===== src/rtl/pkt_rr_arbiter.sv =====
// pkt_rr_arbiter: round-robin packet arbiter with whole-packet grant lock and beat-count watchdog
module pkt_rr_arbiter #(
  parameter int NUM_REQ     = 4,
  parameter int DATA_W      = 16,
  parameter int MAX_PKT_LEN = 64
) (
  input  logic                        clk,
  input  logic                        reset,
  input  logic [NUM_REQ-1:0]          req_valid,
  input  logic [NUM_REQ-1:0]          req_head,
  input  logic [NUM_REQ-1:0]          req_tail,
  input  logic [NUM_REQ*DATA_W-1:0]   req_data,
  output logic [NUM_REQ-1:0]          req_ready,
  output logic                        out_valid,
  output logic                        out_head,
  output logic                        out_tail,
  output logic [DATA_W-1:0]           out_data,
  input  logic                        out_ready,
  output logic [NUM_REQ-1:0]          grant,
  output logic                        busy,
  output logic                        err_trunc,
  output logic                        err_stray
);
  localparam int PW = NUM_REQ > 1 ? $clog2(NUM_REQ) : 1;
  localparam int CW = $clog2(MAX_PKT_LEN);
  typedef enum logic {IDLE, XFER} state_t;
  state_t             state_q, state_d;
  logic [NUM_REQ-1:0] grant_q, grant_d, cand;
  logic [PW-1:0]      ptr_q, ptr_d, gidx_q, gidx_d, pick;
  logic [CW-1:0]      cnt_q, cnt_d;
  logic               found, last;
  assign grant = grant_q;
  assign busy  = state_q == XFER;
  assign last  = cnt_q == CW'(MAX_PKT_LEN - 1);
  // first head-bearing requester after the rr pointer; descending scan so the nearest one wins
  always_comb begin
    cand  = req_valid & req_head;
    found = 1'b0;
    pick  = '0;
    for (int k = NUM_REQ; k >= 1; k--) begin
      if (cand[(int'(ptr_q) + k) % NUM_REQ]) begin
        found = 1'b1;
        pick  = PW'((int'(ptr_q) + k) % NUM_REQ);
      end
    end
  end
  // IDLE drops strays and arbitrates; XFER muxes the owner through and ends on a real or forced tail
  always_comb begin
    state_d   = state_q;
    grant_d   = grant_q;
    ptr_d     = ptr_q;
    gidx_d    = gidx_q;
    cnt_d     = cnt_q;
    out_valid = 1'b0;
    out_head  = 1'b0;
    out_tail  = 1'b0;
    out_data  = req_data[gidx_q*DATA_W +: DATA_W];
    req_ready = '0;
    err_trunc = 1'b0;
    err_stray = 1'b0;
    if (state_q == IDLE) begin
      req_ready = req_valid & ~req_head & {NUM_REQ{~reset}};
      err_stray = |req_ready;
      if (found) begin
        state_d = XFER;
        grant_d = NUM_REQ'(1) << pick;
        gidx_d  = pick;
      end
    end else begin
      out_valid = req_valid[gidx_q];
      out_head  = req_head[gidx_q];
      out_tail  = req_tail[gidx_q] | last;
      req_ready = grant_q & {NUM_REQ{out_ready}};
      if (out_valid && out_ready) begin
        err_trunc = last & ~req_tail[gidx_q];
        cnt_d     = out_tail ? '0 : cnt_q + 1'b1;
        if (out_tail) begin
          state_d = IDLE;
          grant_d = '0;
          ptr_d   = gidx_q;
        end
      end
    end
  end
  // state registers; reset aborts any packet in flight without emitting a tail
  always_ff @(posedge clk or posedge reset) begin
    if (reset) begin
      state_q <= IDLE;
      grant_q <= '0;
      ptr_q   <= PW'(NUM_REQ - 1);
      gidx_q  <= '0;
      cnt_q   <= '0;
    end else begin
      state_q <= state_d;
      grant_q <= grant_d;
      ptr_q   <= ptr_d;
      gidx_q  <= gidx_d;
      cnt_q   <= cnt_d;
    end
  end
endmodule


===== config.mk =====
export PLATFORM = asap7
export DESIGN_NAME = pkt_rr_arbiter
export DESIGN_NICKNAME = d
export VERILOG_FILES = /design/src/rtl/pkt_rr_arbiter.sv
export SDC_FILE = /design/constraint.sdc
export NUM_CORES = 1
export LEC_CHECK = 0
export BUFFER_PORTS_ARGS = -buffer_cell BUFx2_ASAP7_75t_R
export CAP_MARGIN = 20
export CELL_PAD_IN_SITES_DETAIL_PLACEMENT = 0
export CELL_PAD_IN_SITES_GLOBAL_PLACEMENT = 2
export CORE_ASPECT_RATIO = 1.4
export CORE_UTILIZATION = 28
export CORNER = TC
export DETAILED_ROUTE_END_ITERATION = 10
export PLACE_DENSITY_LB_ADDON = 0.1
export SLEW_MARGIN = 20
export SYNTH_ARGS = -nofsm -noshare
export SYNTH_HDL_FRONTEND = slang
export SYNTH_SLANG_ARGS = --single-unit
export TNS_END_PERCENT = 20

===== constraint.sdc =====
# times in ps, capacitances in fF
create_clock -name clk -period 422 [get_ports clk]
set_input_delay 0 -clock clk [delete_from_list [all_inputs] [get_ports clk]]
set_output_delay 0 -clock clk [all_outputs]
set_load 3 [all_outputs]

==> results of run 1 <==
==> worst paths after layout <==
kind                                        from                   end  slack [ps]  cells after the start
max in group asynchronous                  reset  ptr_q[0]$_DFFE_PP1P_         342                      4
hold / removal                       req_head[0]  grant[0]$_DFFE_PP0P_           1                      4
hold reg to reg             cnt_q[5]$_DFFE_PP0P_  cnt_q[5]$_DFFE_PP0P_          58                      1
setup reg to reg           gidx_q[0]$_DFFE_PP0P_  cnt_q[1]$_DFFE_PP0P_         113                      5
min in group asynchronous                  reset  grant[3]$_DFFE_PP0P_          14                      4
setup / recovery           gidx_q[0]$_DFFE_PP0P_          out_data[11]          61                      6
==> report_power, final <==
part,internal (mW),switching (mW)
combinational,0.193,0.179
sequential,0.0617,0.0243
clock,0.0152,0.0138
==> logic make-up (layout without fill, tap and decap cells) <==
| group | Yosys count | in the layout | share of synthesized area [%] |
|---|---|---|---|
| adder cells (fa/ha/maj) | 1 | 1 | 0.5149 |
| other | 1 | 15 | 0.1716 |
| buffers and inverters | 36 | 140 | 8.467 |
| flip-flops | 15 | 15 | 22.31 |
| AND/OR/NAND/NOR | 92 | 92 | 32.61 |
| AO/OA/AOI/OAI | 89 | 89 | 35.93 |
==> registers in the layout, indices dropped and copies added, names as in the netlist <==
register and cells:
grant 4, cnt_q 6, ptr_q 2, gidx_q 2, busy 1
==> worst max-delay path, stage by stage, from the launching register on <==
cell,delay (ps)
DFFASRHQNx1,112
INVx1,59
BUFx6f,42
AO21x1,28
OR2x2,22
OA21x2,17
BUFx2,24
==> cells in the mapped netlist, drive strengths merged <==
library cell,n,area share [%]
AND2,40,14
AO21,36,12
OA21,26,10
INV,23,4.1
OR2,18,6.6
DFFASRHQN,15,22
NAND2,14,5.0
BUF,13,4.4
OA211,8,3.7
NOR2,7,2.4
OR3,7,2.5
AO32,5,2.3
OAI21,5,2.3
OAI22,4,2.3
OR4,3,1.3
AND3,2,0.69
AOI21,2,0.92
AND4,1,0.40
AO221,1,0.57
AO22,1,0.51
MAJ,1,0.51
OA22,1,0.57
TIEHI,1,0.17
==> area by class of cell <==
| class | instances | area, µm² |
|---|---|---|
| tie cells | 15 | 0.6561 |
| well taps | 82 | 2.391 |
| clock buffers | 4 | 0.3791 |
| repair buffers | 113 | 8.340 |
| multi-input cells | 182 | 17.60 |
| fillers | 537 | 52.39 |
| inverters | 23 | 1.035 |
| flip-flops and latches | 15 | 5.686 |
==> cells in the final DEF, fill, tap and decap left out <==
cell	netlist	routed
OR4x2	1	1
BUFx2	9	111
OR2x4	1	1
AND4x1	1	1
AO21x2	1	1
INVx1	21	21
OR2x2	16	16
NAND2x1	13	13
NAND2x2	1	1
DFFASRHQNx1	15	15
AO221x1	1	1
OA22x2	1	1
OR2x6	1	1
OR4x1	2	2
BUFx6f	2	1
AOI21x1	2	2
BUFx4	0	3
OA21x2	26	26
AO22x1	1	1
OR3x1	6	6
MAJx2	1	1
OAI21x1	5	5
OR3x2	1	1
INVx2	2	2
AND3x1	2	2
AO32x1	5	5
AO21x1	35	35
NOR2x1	7	7
AND2x2	40	40
OAI22x1	4	4
TIEHIx1	1	15
BUFx3	2	2
OA211x2	8	8
==> metrics by stage <==
stage / total power [mW] / instances
2_1_floorplan: 0.3839 / 248
3_3_place_gp: 0.4628 / 428
3_5_place_dp: 0.4619 / 428
4_1_cts: 0.4915 / 434
5_1_grt: 0.5094 / 434
6_report: 0.4866 / 434
==> metal layers <==
metal,part of all wire [%],vias up
M7,0,-
M6,0,2
M5,8.4,2
M4,13,56
M3,46,145
M2,32,1263
M1,-,1018
==> run summary, run 1 <==
The M4 demand-to-capacity share in global routing is 4.034%. The average instance in the mapped netlist occupies 0.1089 µm². The floorplan step set the die height to 13.29 µm.

Setup violations remaining at the end of the flow were counted as 0. The wire length after detailed routing was 734 µm; the total die area was 133.7 µm². Derived from the worst setup path, the maximum achievable clock frequency is 2771 MHz. In the global route stage, overall resource usage came out at 6.791%. The run gives 361 ps as the arrival time at the worst endpoint. The core footprint was 88.47 µm²; the final RePlAce weighted congestion was 0.5362.

The leakage dissipation is 27.44 nW. The clock reaches the later pin of the worst-skew pair after 50 ps. Along the worst path, the maximum fanout reaches 27.

The maximum clock skew at final layout is 2.329 ps, and the starting DRC count in detailed routing is 28. In this run, post-CTS hold repair placed 2 buffers. The run finished with clean final reports. The number of cells upsized or downsized after cts is 0.

The max-cap check violation count was 0; the number of nets in the final layout was 432. Once placement finished, the instance area stood at 35.56 µm². For the count of H-tree levels built during CTS, the log shows 1. The run gives 0.002614 V as the worst IR drop on VDD. For the number of buffers inserted to repair setup after CTS, the log shows 0.

The layout overhead on the synthesized area was 41.59%. Busiest layer in global routing: M3. The logs give 2600 for the via count of the first global-routing pass and 13.51% for the fraction of M3 tracks used by global routing. At the worst endpoint, the required time is 422 ps. The clock input transition at the sequential cells of the worst setup and hold paths is 20 ps. Number of warnings printed during yosys synthesis: 1. The post-route netlist has 61.65% of its cells at a drive strength greater than 1. In the finished design, the share of the clock period the worst path needs comes to 85.51%. The worst hold path belongs to the class in2reg. The number of hold-slack violations in the final timing report was 0; the number of cells produced by synthesis was 234. The worst setup path is captured at an output pin. The logs give 55.01% for the max-slew headroom at the worst pin and 1165 µm for the first-pass GRT wire length. TritonCTS built the clock tree. In this run, distinct cell masters in the synthesized netlist total 32. The root buffer cell chosen for the clock tree is BUFx4.

Pin count of the biggest net entering global routing: 28. During placement, the flow inserted port buffers numbering 108. Once layout is done, the placed cells without fillers occupy 36.09 µm². Summed over all layers, the global routing overflow is 0. The tools report the number of remaining DRC errors as 0.

Measured on the finished design, the core utilization comes to 40.79%. After legalization and detailed placement, the total HPWL measured 606.4 µm. Detailed routing placed a total of 92 µm of wire on M4. The run gives 15 as the count of clock tree sinks.

During I/O placement, the number of pins put on the boundary was 109. The antenna diode count was 0; the number of synthesized register bits was 15. The tools report the total length of routed M3 wires as 341 µm. Setup repair after global routing left no endpoint under its margin. In this run the remaining antenna-violating nets after routing total 0.

The run gives 4 as the number of optimization iterations in the first detailed-route pass. The power density over cell area came out at 13480 nW/µm². Once the floorplan was initialized, standard cells occupied 28.81% of the core. The worst path needs 360.9 ps of the cycle, external delays included.

After detailed routing, the wire length on M2 is 237 µm. In the post-route analysis, the smallest setup slack over all paths is 61.13 ps. Summing every instance area after synthesis gives 25.49 µm². The detailed-route vias per instance works out to 5.728. Across all layers, the routed design uses 2486 vias.

Global routing used 11.97% of the available M2 tracks. The post-route setup TNS is 0 ps. Critical path class: reg2out.

At the pin with the least slew margin, the transition time is 144.0 ps. The worst setup path is launched from a flip-flop. In this run, CTS created clock tree buffers numbering 3.

The sequential element share of the synthesized area is 22.31%, and the worst-case hold slack is 1.083 ps. Dividing the detail-routed wire length by the instance count gives 1.691 µm. The pre-CTS worst setup slack is 112.8 ps, and the number of rows in the core area is 41. The number of buffers on the longest clock path is 2. The width of the chip is 10.06 µm, and the final-report max-slew violation count is 0.
Power figures use the tool's default switching activity.
==> run 2, diff against run 1 <==
==> constraint.sdc (replaced) <==
# times in ps, capacitances in fF
create_clock -name clk -period 422 [get_ports clk]
set_input_delay 84.4 -clock clk [delete_from_list [all_inputs] [get_ports clk]]
set_output_delay 84.4 -clock clk [all_outputs]
set_load 3 [all_outputs]
==> run 2 against run 1 <==
Against the previous run:
- final area is 1.6% higher
- setup slack worse by 50 ps
- combinational power is 4% higher
- critical path depth is 1 higher
- total power is 2.6% higher
- sequential share of layout area is 0.24 points lower
- first-iteration DRC count is 36% higher
==> run summary, run 2 (synthesis gave the netlist of run 1 again) <==
The run finished with clean final reports. The switching part of the total power was 44.23% (-0.35 points). The via count of the first global-routing pass was 2479 (-4.7%); the number of primary I/O pins was 109 (unchanged). The HPWL after detailed placement is 614.1 µm (+1.3%), and the required time of the worst setup path is 338 ps (-84 ps). The width of the chip was 10.06 µm (unchanged); the net switching power figure was 0.2209 mW (+1.8%). The number of port buffers came out at 108 (unchanged). In this run the critical register-to-register path is captured at cnt_q[1]$_DFFE_PP0P_. The tools report the wire length after detailed routing as 731 µm (-0.41%). Setup repair after global routing left no endpoint under its margin. The total length of routed M3 wires was 347 µm (+1.8%).

TritonCTS built the clock tree. The core footprint came out at 88.47 µm² (unchanged). The post-route setup TNS was 0 ps (unchanged). The initial core utilization came out at 28.81% (unchanged). Number of cells traversed by the worst register-to-register path: 6 (+1). The run gives 3.480% (-0.55 points) as the M4 demand-to-capacity share in global routing.

The wire length on M4 was 82 µm (-11%); the slew of the pin with the lowest slew margin was 64.91 ps (-79.05 ps). The busiest layer in global routing was M3. The worst-case hold slack was 56.77 ps (+55.69 ps); the fraction of M3 tracks used by global routing was 13.28% (-0.23 points). The logs give 0 (unchanged) for the number of nets with antenna violations after detailed routing and 51 ps (+2 ps) for the source-to-sink clock delay at the later pin of the worst-skew pair. The logs give 6.611% (-0.18 points) for the global routing usage summed across all routing layers and 438 (+1.4%) for the number of nets in the final layout. The fraction of layout cells with a size suffix above 1 came out at 62.29% (+0.64 points).

The tools report the master cell of the clock root buffer as BUFx4. Worst hold path startpoint: cnt_q[5]$_DFFE_PP0P_. The first-pass GRT wire length was 1134 µm (-2.7%); the total via count after detailed routing was 2500 (+0.56%).

Height of the die: 13.29 µm (unchanged). The maximum clock skew at final layout came out at 2.623 ps (+0.2938 ps). For hold timing, the worst endpoint is cnt_q[5]$_DFFE_PP0P_. The maximum operating frequency is 2435 MHz (-12%). The count of clock tree sinks is 15 (unchanged). The antenna diode count is 0 (unchanged).

The most critical setup path has its startpoint at gidx_q[0]$_DFFE_PP0P_. For the number of hold-slack violations in the final timing report, the log shows 0 (unchanged). The sequential share of power is 16.4% (-1.3 points). The number of remaining DRC errors came out at 0 (unchanged). The tools report the worst reg-to-reg setup slack as 132 ps (+19 ps). The clock input transition at the sequential cells of the worst setup and hold paths is 21 ps (+2 ps), and the power density over cell area is 13620 nW/µm² (+1.0%). The count of H-tree levels built during CTS was 1 (unchanged). Hold buffer count at CTS: 0 (-2). The M2 demand-to-capacity share in global routing is 11.88% (-0.087 points).

In this run the worst hold path is classified as reg2reg. The run gives 5.686 µm² (unchanged) as the storage element area. The number of rows in the core area was 41 (unchanged); the leakage dissipation was 28.28 nW (+3.1%). The final routed wire length divided by cell count is 1.661 µm (-1.8%), and the detailed-route vias per instance is 5.682 (-0.81%).

The final core utilization came out at 41.43% (+0.64 points). Worst hold path depth: 1 (-3). The logs give 0.2785 mW (+3.3%) for the internal power consumption and 2 (unchanged) for the number of buffers on the longest clock path. The detailed-routing wirelength on M2 is 240 µm (+1.3%). The number of flip-flops in the largest register came out at 6 (unchanged). The overall power is 0.4994 mW (+2.6%), and the worst IR drop on VDD is 0.002445 V (-6.4%).

Leftover overflow at the end of global routing: 0 (unchanged). Period utilization: 97.30% (+12 points). The part of the total power dissipated in combinational logic is 77.6% (+1.2 points). Layout overhead on the synthesized area: 43.82%. The startpoint identified for the worst register-to-register timing path is gidx_q[0]$_DFFE_PP0P_.

The run gives 0 (unchanged) as the max-cap check violation count. The worst setup path is captured at an output pin. The run gives 0.5553 (+3.6%) as the final RePlAce weighted congestion. The number of optimization iterations in the first detailed-route pass was 3 (-1); the multi-input combinational cell area was 17.60 µm² (unchanged). STA classifies the critical path startpoint as a flip-flop.

The logs give 0 (unchanged) for the final-report max-slew violation count and 34 (+21%) for the pin count of the biggest net entering global routing. The tools report the final count of negative-setup-slack endpoints as 0 (unchanged). The library cell used most frequently in the layout, excluding fill and tap cells, is BUFx2. The non-filler instance count after layout was 440 (+1.4%); the final critical delay including setup and external delays was 410.6 ps (+49.74 ps).

More flip-flops sit in one register than any other, and that register is cnt_q. The total die area is 133.7 µm² (unchanged), and the fraction of power consumed by the clock network is 6.0% (about the same). The tools report the cell count after placement as 432 (+0.93%).

In the layout the commonest cells are BUFx2 (108), AND2x2 (40), AO21x1 (35), OA21x2 (26), INVx1 (21). Maximum fanout count along the critical path: 11 (-59%). The tools report the arrival time at the worst endpoint as 326 ps (-35 ps). The number of fillers in the final layout was 536 (-0.19%); the max-slew headroom at the worst pin was 79.71% (+25 points). For the number of CTS-inserted buffers, the log shows 3 (unchanged). The starting DRC count in detailed routing is 38 (+36%).

The critical path class was reg2out.
==> run 2: what timing repair did <==
item,4_1_cts,5_1_grt
setup endpoints to repair,12,1
setup buffers,3,1
pin swaps,0,0
gates resized for setup,0,0
==> run 2: area by class of cell <==
class | instances | area share (%)
Multi-Input combinational cell | 182 | 48.01
Inverter | 23 | 2.824
Tap cell | 82 | 6.523
Clock buffer | 3 | 0.8353
Timing Repair Buffer | 119 | 24.26
Tie cell | 15 | 1.790
Sequential cell | 15 | 15.51
Clock inverter | 1 | 0.2387
==> run 2: worst max path at each step <==
stage | end | slack, ps | cells after the start
after floorplan | err_trunc | 106 | 6
after CTS | err_trunc | 8 | 6
final | err_trunc | 11 | 7
after detailed placement | out_data[11] | 49 | 7
after global placement | out_data[11] | 51 | 7
after global routing | err_trunc | 2 | 7
==> run 2: per-stage QoR <==
step           instance area (µm²)  worst slack [ps]
2_1_floorplan                26.10             106.3
3_3_place_gp                 35.91             50.67
3_5_place_dp                 35.91             49.00
4_1_cts                      36.57             8.054
5_1_grt                      36.65             1.962
6_report                     36.65             11.40
==> run 2: worst max-delay path: stages (launching register included) <==
cell and delay (ps):
DFFASRHQNx1 75, BUFx3 28, NAND2x1 9, OA211x2 40, OR3x2 56, NOR2x1 21
AND2x2 22, BUFx2 22
==> run 2: routing by layer <==
metal | vias up | share of wire (%)
M1 | 1030 | -
M2 | 1266 | 33
M3 | 150 | 47
M4 | 54 | 11
M5 | 0 | 8.2
M6 | 0 | 0
M7 | - | 0
==> run 2: power by group through the flow <==
| stage | Sequential, mW | Combinational (mW) | Clock, mW |
|---|---|---|---|
| after floorplan | 0.0773 | 0.307 | 0 |
| after global placement | 0.0857 | 0.383 | 0 |
| after detailed placement | 0.0862 | 0.381 | 0 |
| after CTS | 0.0827 | 0.389 | 0.0305 |
| after global routing | 0.0833 | 0.407 | 0.0317 |
| final | 0.0819 | 0.387 | 0.0302 |
==> run 3, diff against run 2 <==
- PLACE_DENSITY: unset -> 0.93
- PLACE_DENSITY_LB_ADDON: 0.1 -> unset
- SKIP_CTS_REPAIR_TIMING: unset -> 1
==> run 3 against run 2 <==
Against the previous run:
- sequential power is 2% higher
- clock skew is 0.39 ps lower
- total power is 0.56% higher
- clock-buffer cell count is 1 higher
- setup slack better by 7.2 ps
- register-to-register slack better by 5 ps
- worst hold slack better by 0.94 ps
- critical path type unchanged
- largest power group unchanged
==> run summary, run 3 (synthesis gave the netlist of run 1 again) <==
The flow ran to the end, and the final reports show no timing, DRC or antenna violations. The number of nets with antenna violations after detailed routing came out at 0 (unchanged). The final routed wire length divided by cell count was 1.599 µm (-3.7%). The number of buffers on the longest clock path came out at 2 (unchanged).

The logs give 41 (unchanged) for the number of rows in the core area and 0 (unchanged) for the final-report max-slew violation count. The min-delay analysis places its worst path in the category reg2reg. The run gives 0 (unchanged) as the leftover overflow at the end of global routing. The required time of the worst setup path came out at 338 ps (about the same).

The run gives 0.5022 mW (+0.56%) as the overall power. The logs give 439 (-0.23%) for the non-filler instance count after layout and 2537 (+2.3%) for the via count of the first global-routing pass. The fraction of power consumed by the clock network was 7.4% (+1.4 points). The run gives 28.81% (unchanged) as the initial core utilization. The source-to-sink clock delay at the later pin of the worst-skew pair was 50 ps (about the same).

The core footprint came out at 88.47 µm² (unchanged). The total die area was 133.7 µm² (unchanged); the number of remaining DRC errors was 0 (unchanged). The maximum clock skew at final layout is 2.229 ps (-0.3938 ps).

The startpoint class of the critical path is a flip-flop. The max-slew headroom at the worst pin came out at 76.09% (-3.6 points). The most frequent standard cell in the layout excluding fill and tap cells was BUFx2. The number of port buffers works out to 108 (unchanged). The number of primary I/O pins is 109 (unchanged).

Max-cap check violation count: 0 (unchanged). The logs give 4 (+1) for the number of optimization iterations in the first detailed-route pass and 227 µm (-5.4%) for the detailed-routing wirelength on M2. The maximum operating frequency came out at 2479 MHz (+1.8%).

Count of clock tree sinks: 15 (unchanged). The cell count after placement came out at 431 (-0.23%). The antenna diode count was 0 (unchanged); the slew of the pin with the lowest slew margin was 76.51 ps (+11.59 ps). The part of the total power dissipated in combinational logic was 76.0% (-1.6 points); the wire length after detailed routing was 702 µm (-4.0%).

The final RePlAce weighted congestion is 0.5835 (+5.1%), and the pin count of the biggest net entering global routing is 34 (unchanged). Setup repair after global routing left no endpoint under its margin. The register bank with the most flops is cnt_q.

The number of flip-flops in the largest register came out at 6 (unchanged). The arrival time at the worst endpoint was 319 ps (-7 ps). For the total via count after detailed routing, the log shows 2441 (-2.4%). The width of the chip is 10.06 µm (unchanged), and the maximum fanout count along the critical path is 11 (unchanged).

Fraction of layout cells with a size suffix above 1: 62.18% (-0.11 points). The worst setup path is of the reg2out kind. Leaving out fill and tap cells, the most frequent cells in the layout are BUFx2 (108), AND2x2 (40), AO21x1 (35), OA21x2 (26), INVx1 (21).

The period utilization is 95.58% (-1.7 points). The final count of negative-setup-slack endpoints came out at 0 (unchanged). The layout overhead on the synthesized area was 43.71% (about the same).

The sequential share of power is 16.6% (+0.2 points). The leakage dissipation is 28.23 nW (-0.19%). The number of CTS-inserted buffers was 3 (unchanged). The master cell of the clock root buffer was BUFx4. The number of nets in the final layout is 437 (-0.23%). The final setup slack of the worst path was 18.64 ps (+7.240 ps). TritonCTS built the clock tree. The total length of routed M3 wires was 320 µm (-7.8%).

The detailed-route vias per instance works out to 5.560 (-2.1%). The final critical delay including setup and external delays is 403.4 ps (-7.240 ps). The HPWL after detailed placement is 602.5 µm (-1.9%), and the height of the die is 13.29 µm (unchanged).

The tools report the net switching power figure as 0.2173 mW (-1.6%). STA classifies the critical path endpoint as an output pin. The global routing usage summed across all routing layers came out at 6.561% (-0.050 points). The worst IR drop on VDD was 0.002335 V (-4.5%); the switching part of the total power was 43.28% (-0.95 points).

The logs give 1 (unchanged) for the count of H-tree levels built during CTS and 30 (-21%) for the starting DRC count in detailed routing. The number of hold-slack violations in the final timing report is 0 (unchanged), and the internal power consumption is 0.2848 mW (+2.3%). The run gives 52.69 ps (+3.685 ps) as the pre-CTS worst setup slack. The first-pass GRT wire length was 1133 µm (about the same); the power density over cell area was 13710 nW/µm² (+0.64%). The clock input transition at the sequential cells of the worst setup and hold paths was 19 ps (-2 ps); the wire length on M4 was 87 µm (+6.1%).
-- run 3: cell types whose count changed in the layout (fill, tap and decap cells not counted) --
cell	change
INVx4	-1
BUFx6f	-1
BUFx10	+1
-- run 3: cell type report --
| class | instances | area, µm² |
|---|---|---|
| timing repair buffer | 118 | 8.748 |
| fill | 506 | 51.85 |
| inverter | 23 | 1.035 |
| tie | 15 | 0.6561 |
| multi-input combinational | 182 | 17.60 |
| sequential | 15 | 5.686 |
| clock buffer | 4 | 0.5103 |
| tap | 82 | 2.391 |
-- run 3: metal layers --
| metal | GRT usage (%) | up-vias | part of all wire [%] |
|---|---|---|---|
| M1 | - | 1028 | - |
| M2 | 12.33 | 1195 | 32 |
| M3 | 12.63 | 167 | 46 |
| M4 | 3.141 | 51 | 12 |
| M5 | 4.336 | 0 | 9.5 |
| M6 | 0 | 0 | 0 |
| M7 | 0 | - | 0 |
-- run 3: worst paths after layout --
kind	slack [ps]	depth (start not counted)	to	startpoint
worst max-delay path	19	7	err_trunc	gidx_q[0]$_DFFE_PP0P_
worst min-delay path	58	1	cnt_q[5]$_DFFE_PP0P_	cnt_q[5]$_DFFE_PP0P_
worst max register to register	137	6	cnt_q[1]$_DFFE_PP0P_	gidx_q[0]$_DFFE_PP0P_
worst min register to register	58	1	cnt_q[5]$_DFFE_PP0P_	cnt_q[5]$_DFFE_PP0P_
max in group asynchronous	324	3	ptr_q[0]$_DFFE_PP1P_	reset
min in group asynchronous	59	3	cnt_q[4]$_DFFE_PP0P_	reset
-- run 3: critical path: stages, from the launching register on --
cell and delay (ps):
DFFASRHQNx1 70, BUFx3 29, NAND2x1 9, OA211x2 38
OR3x2 56, NOR2x1 20, AND2x2 22, BUFx2 22
-- run 3: power by group through the flow --
| stage | registers [mW] | logic, mW | clock network [mW] |
|---|---|---|---|
| 5_1_grt | 0.0850 | 0.403 | 0.0396 |
| 4_1_cts | 0.0885 | 0.375 | 0.0377 |
| 2_1_floorplan | 0.0773 | 0.307 | 0 |
| 3_5_place_dp | 0.0895 | 0.374 | 0 |
| 3_3_place_gp | 0.0889 | 0.372 | 0 |
| 6_report | 0.0835 | 0.381 | 0.0373 |
-- run 3: metrics by stage --
step                utilization, %  TNS, ps  hold slack [ps]  area [µm²]
floorplan                        -        0            55.34       26.10
global placement             40.43        0            57.34       35.76
detailed placement           40.43        0            57.85       35.76
CTS                          41.00   -5.585            57.50       36.28
global route                 41.40        0            59.41       36.63
finish                       41.40        0            57.71       36.63
